`src/rtl/reg_file.sv`:
```
`default_nettype none
// ============================================================================
// Module   : reg_file
// Purpose  : 32-entry x 32-bit register file. It has two combinational read
//            ports and one synchronous write port. Register 0 always reads
//            as zero. An asynchronous active-low reset clears every entry.
// Ports    : clk          - sole clock; writes happen on its rising edge
//            rst_n        - asynchronous active-low reset, clears the array
//            readReg1Addr - index driven onto reg1Data
//            readReg2Addr - index driven onto reg2Data
//            writeRegAddr - index written when regWrite=1
//            regWrite     - write enable, active high
//            writeData    - data stored at writeRegAddr
//            reg1Data     - contents of register readReg1Addr
//            reg2Data     - contents of register readReg2Addr
// Revision : 1.0 - initial release
// ============================================================================
module reg_file (
    input  logic        clk,
    input  logic        rst_n,
    input  logic [4:0]  readReg1Addr,
    input  logic [4:0]  readReg2Addr,
    input  logic [4:0]  writeRegAddr,
    input  logic        regWrite,
    input  logic [31:0] writeData,
    output logic [31:0] reg1Data,
    output logic [31:0] reg2Data
);

    localparam int c_DEPTH = 32;

    logic [31:0] regs_q [c_DEPTH];
    logic [31:0] regs_d [c_DEPTH];

    // Next-state array. Entry 0 is pinned to zero so that a write to
    // address 0 is dropped rather than stored.
    always_comb begin
        regs_d = regs_q;
        if (regWrite && (writeRegAddr != 5'd0)) begin
            regs_d[writeRegAddr] = writeData;
        end
        regs_d[0] = 32'd0;
    end

    always_ff @(posedge clk or negedge rst_n) begin
        if (!rst_n) begin
            for (int i = 0; i < c_DEPTH; i++) begin
                regs_q[i] <= 32'd0;
            end
        end else begin
            regs_q <= regs_d;
        end
    end

    // The read ports come straight from the stored array, with no bypass
    // from the write port. A read of the register being written shows the
    // old value until the writing edge. The explicit zero for address 0
    // keeps the read path independent of entry 0's flops.
    assign reg1Data = (readReg1Addr == 5'd0) ? 32'd0 : regs_q[readReg1Addr];
    assign reg2Data = (readReg2Addr == 5'd0) ? 32'd0 : regs_q[readReg2Addr];

endmodule
`default_nettype wire

```
`config.mk`:
```
export PLATFORM = ihp-sg13g2
export DESIGN_NAME = reg_file
export DESIGN_NICKNAME = d
export VERILOG_FILES = /design/src/rtl/reg_file.sv
export SDC_FILE = /design/constraint.sdc
export NUM_CORES = 2
export LEC_CHECK = 0
export ABC_AREA = 1
export BUFFER_PORTS_ARGS = -buffer_cell sg13g2_buf_2
export CAP_MARGIN = 10
export CELL_PAD_IN_SITES_DETAIL_PLACEMENT = 1
export CELL_PAD_IN_SITES_GLOBAL_PLACEMENT = 1
export CORE_MARGIN = 30
export CORE_UTILIZATION = 45
export CTS_CLUSTER_DIAMETER = 200
export DETAILED_ROUTE_END_ITERATION = 8
export PLACE_DENSITY_LB_ADDON = 0.1
export SLEW_MARGIN = 5
export SYNTH_ARGS = -nofsm -noshare
export SYNTH_HDL_FRONTEND = slang
export SYNTH_SLANG_ARGS = --single-unit
```
`constraint.sdc`:
```
create_clock -name clk -period 0.95 [get_ports clk]
set_clock_uncertainty 0.05 [all_clocks]
set_input_delay 0.095 -clock clk [delete_from_list [all_inputs] [get_ports clk]]
set_output_delay 0.095 -clock clk [all_outputs]
set_load 0.005 [all_outputs]
```
==> metrics.txt <==
status complete, but fails checks; failing checks fanout limit, setup timing; Routed WL 376 mm; synthesis-stage register bit count 992; io pins 114; n_diodes 0; num tapcells 0; DIE WIDTH 558 um; first-pass GRT wire length 537 mm; Cells after Synth 8004; unrepaired setup endpoints after global routing true; Netlist cell types 27; Worst IR Drop VDD 34.9 mV; Worst-Skew Late Latency 430 ps; internal power 105 mW; P_leak 6520 nW; Fmax 619 MHz; final hold violation count 0; fillcell total 16600; vias in the first global route 64900; Final setup viols 149; pins over their fanout limit 1; ratio of cells with drive above 1 in the final layout 25.1%; Reg2Reg Depth 18; Place WS -1200 ps; final slew viol count 0; die height 558 um; Final WS setup -665 ps; Die ar. 311000 um^2; Regs by FF count regs_q (992); Period minus WS final 1620 ps; setup_tns -36590 ps; worst hold path class input pin to asynchronous set/reset pin; Largest Register regs_q; DP Wirelength 290 mm; Arrival @ worst endpoint 1470 ps; syn_area_per_cell 13.9 um^2; R2R Setup Slk -650 ps; worst slew pin tran 327 ps; register share of total power 52.6%; Synth Flop Type dfrbpq_1; Sw Pwr 30.5 mW; Port Buffer Count 113; Crit Path Category register to output port; Cell Rows 131; Worst-path clk slew 20 ps; Total GRT Usage 15.1%; post-synth top area cell dfrbpq_1; Routed wire per std cell 37.5 um; Max-slew headroom 86.9%; area delta synth->final 29.7%; crit path max fanout 2; endpoint type of the worst setup path output port; initial antenna violation count 2; CTS Buffer Depth 4; switching power share of the total 22.6%; clock sink count 992; # DRC 0; CTS root buffer buf_16; synth top area cells dfrbpq_1 (44%), nand2_1 (17%), o21ai_1 (11%), buf_8 (5.6%), nand3_1 (4.8%); CTS tree built; combinational share of power 16.7%; TritonCTS Buffers 173; Core Box Area 246000 um^2; power per cell area 934 nW/um^2; initial core utilization 45.3%; max reg flops 992; grt total ovfl 0; nets 10100; clock power share 30.7%; drt first pass iters 5; Vias 65200; Req. time, crit path 810 ps; H-tree depth 5; maximum number of pins on one net before global-route repair 17; top cell type's share of synthesized area 43.6%; Synth Warn # 1; Worst R2R Start regs_q[991]; mapped cell area 111000 um^2; Avg Vias per Cell 6.50; Detail Route Antenna Nets 0; Net Count, Synth 8054; Final Cycle Share 170%; sequential fraction of the synthesis area 43.6%; Starting DRT DRC Count 4132; Placer Congestion 0.507; reg-to-reg endpoint regs_q[991]; crit start category register; max cap viols 0
## final cells by class
class	instances	area [um^2]	share of cell area (%)
inverter	420	2690	1.86
clock buffer	177	8030	5.55
timing repair buffer	2583	34400	23.8
multi-input combinational	5861	50400	34.8
sequential	992	49100	34.0
## kinds of logic after synthesis
| kind of cell | synth area share (%) |
|---|---|
| AOI/OAI and AO/OA | 16.1 |
| DFF | 43.6 |
| muxes | 0.0163 |
| and+or+nand+nor | 27.0 |
| buffers and inverters | 13.3 |
## metrics by stage
stage          hold WS (ps)  power, mW  cells  utilization [%]  area (um^2)
3_5_place_dp            230       90.9   9725             53.4       131000
4_1_cts                12.3        133   9977             57.9       143000
6_report               64.3        135  10000             58.7       145000
5_1_grt                44.5        139  10000             58.7       145000
2_1_floorplan           142       80.6   8004                -       112000
3_3_place_gp            227       89.9   9713             53.4       131000
## how the worst max path moves through the flow
stage | from | end | slack, ps | cells after the start
floorplan | readReg1Addr[0] | reg1Data[14] | -40 | 12
global placement | readReg1Addr[2] | reg1Data[27] | -900 | 13
detailed placement | readReg1Addr[0] | reg1Data[17] | -1200 | 16
CTS | regs_q[498] | reg2Data[18] | -750 | 9
global route | regs_q[498] | reg2Data[18] | -870 | 9
finish | regs_q[946] | reg2Data[18] | -670 | 9
## power by group through the flow
stage	Combinational, mW	Clock (mW)	Sequential, mW
floorplan	11.2	0	69.4
global placement	19.5	0	70.4
detailed placement	20.4	0	70.6
CTS	21.5	41.2	70.6
global route	24.7	42.9	71.5
finish	22.6	41.4	71.0
## cells in the final DEF (no fill, tap or decap), types with 13 or more instances in the layout
master	synthesis	final
nor2_1	449	317
nor3_1	120	65
nand2b_1	137	137
nor3_2	9	64
inv_4	5	25
nand3_1	585	585
nand2_2	4	223
a22oi_1	29	29
inv_2	4	118
dfrbpq_2	0	284
o21ai_1	1406	1406
buf_16	20	281
dfrbpq_1	992	708
nand2_1	2540	2321
a21oi_1	500	392
a21oi_2	21	129
buf_2	77	435
buf_8	263	533
inv_1	410	273
dlygate4sd3_1	0	31
nor2b_2	4	13
nor2b_1	37	28
buf_1	104	1219
nor2_2	12	144
buf_4	267	261
## timing repair
item / 4_1_cts / 5_1_grt
pin swaps: 312 / 348
hold endpoints to repair: 465 / 14
resized for setup: 629 / 445
hold buffers: 31 / 1
setup endpoints to repair: 64 / 81
setup buffers: 59 / 58
## synthesized netlist by cell type (12+ instances only)
library cell and n:
nand3_1 585, buf_16 20, buf_4 267, a22oi_1 29
dfrbpq_1 992, nor2_1 449, buf_1 104, buf_2 77
a21oi_2 21, nor2b_1 37, nor3_1 120, nand2b_1 137
nor2_2 12, nand2_1 2540, buf_8 263, a21oi_1 500
inv_1 410, o21ai_1 1406
## layer usage
layer   vias up  global-route usage, %  routed length, um
Metal1    30900                      -                  -
Metal2    31900                   35.9             186000
Metal3     2311                   24.5             168000
Metal4       34                   1.11              22000
Metal5        -                      0                262
## worst max-delay path, stage by stage, from the launching register on
cell and delay [ps]:
dfrbpq_1 190, nor2_1 60, nor3_2 120, nor2_1 60, nor2_1 60, nand2_1 70, nand2_1 60, nor2_1 70
nor2_2 210, buf_2 150
Note: power is estimated with default switching activity, not from simulation.
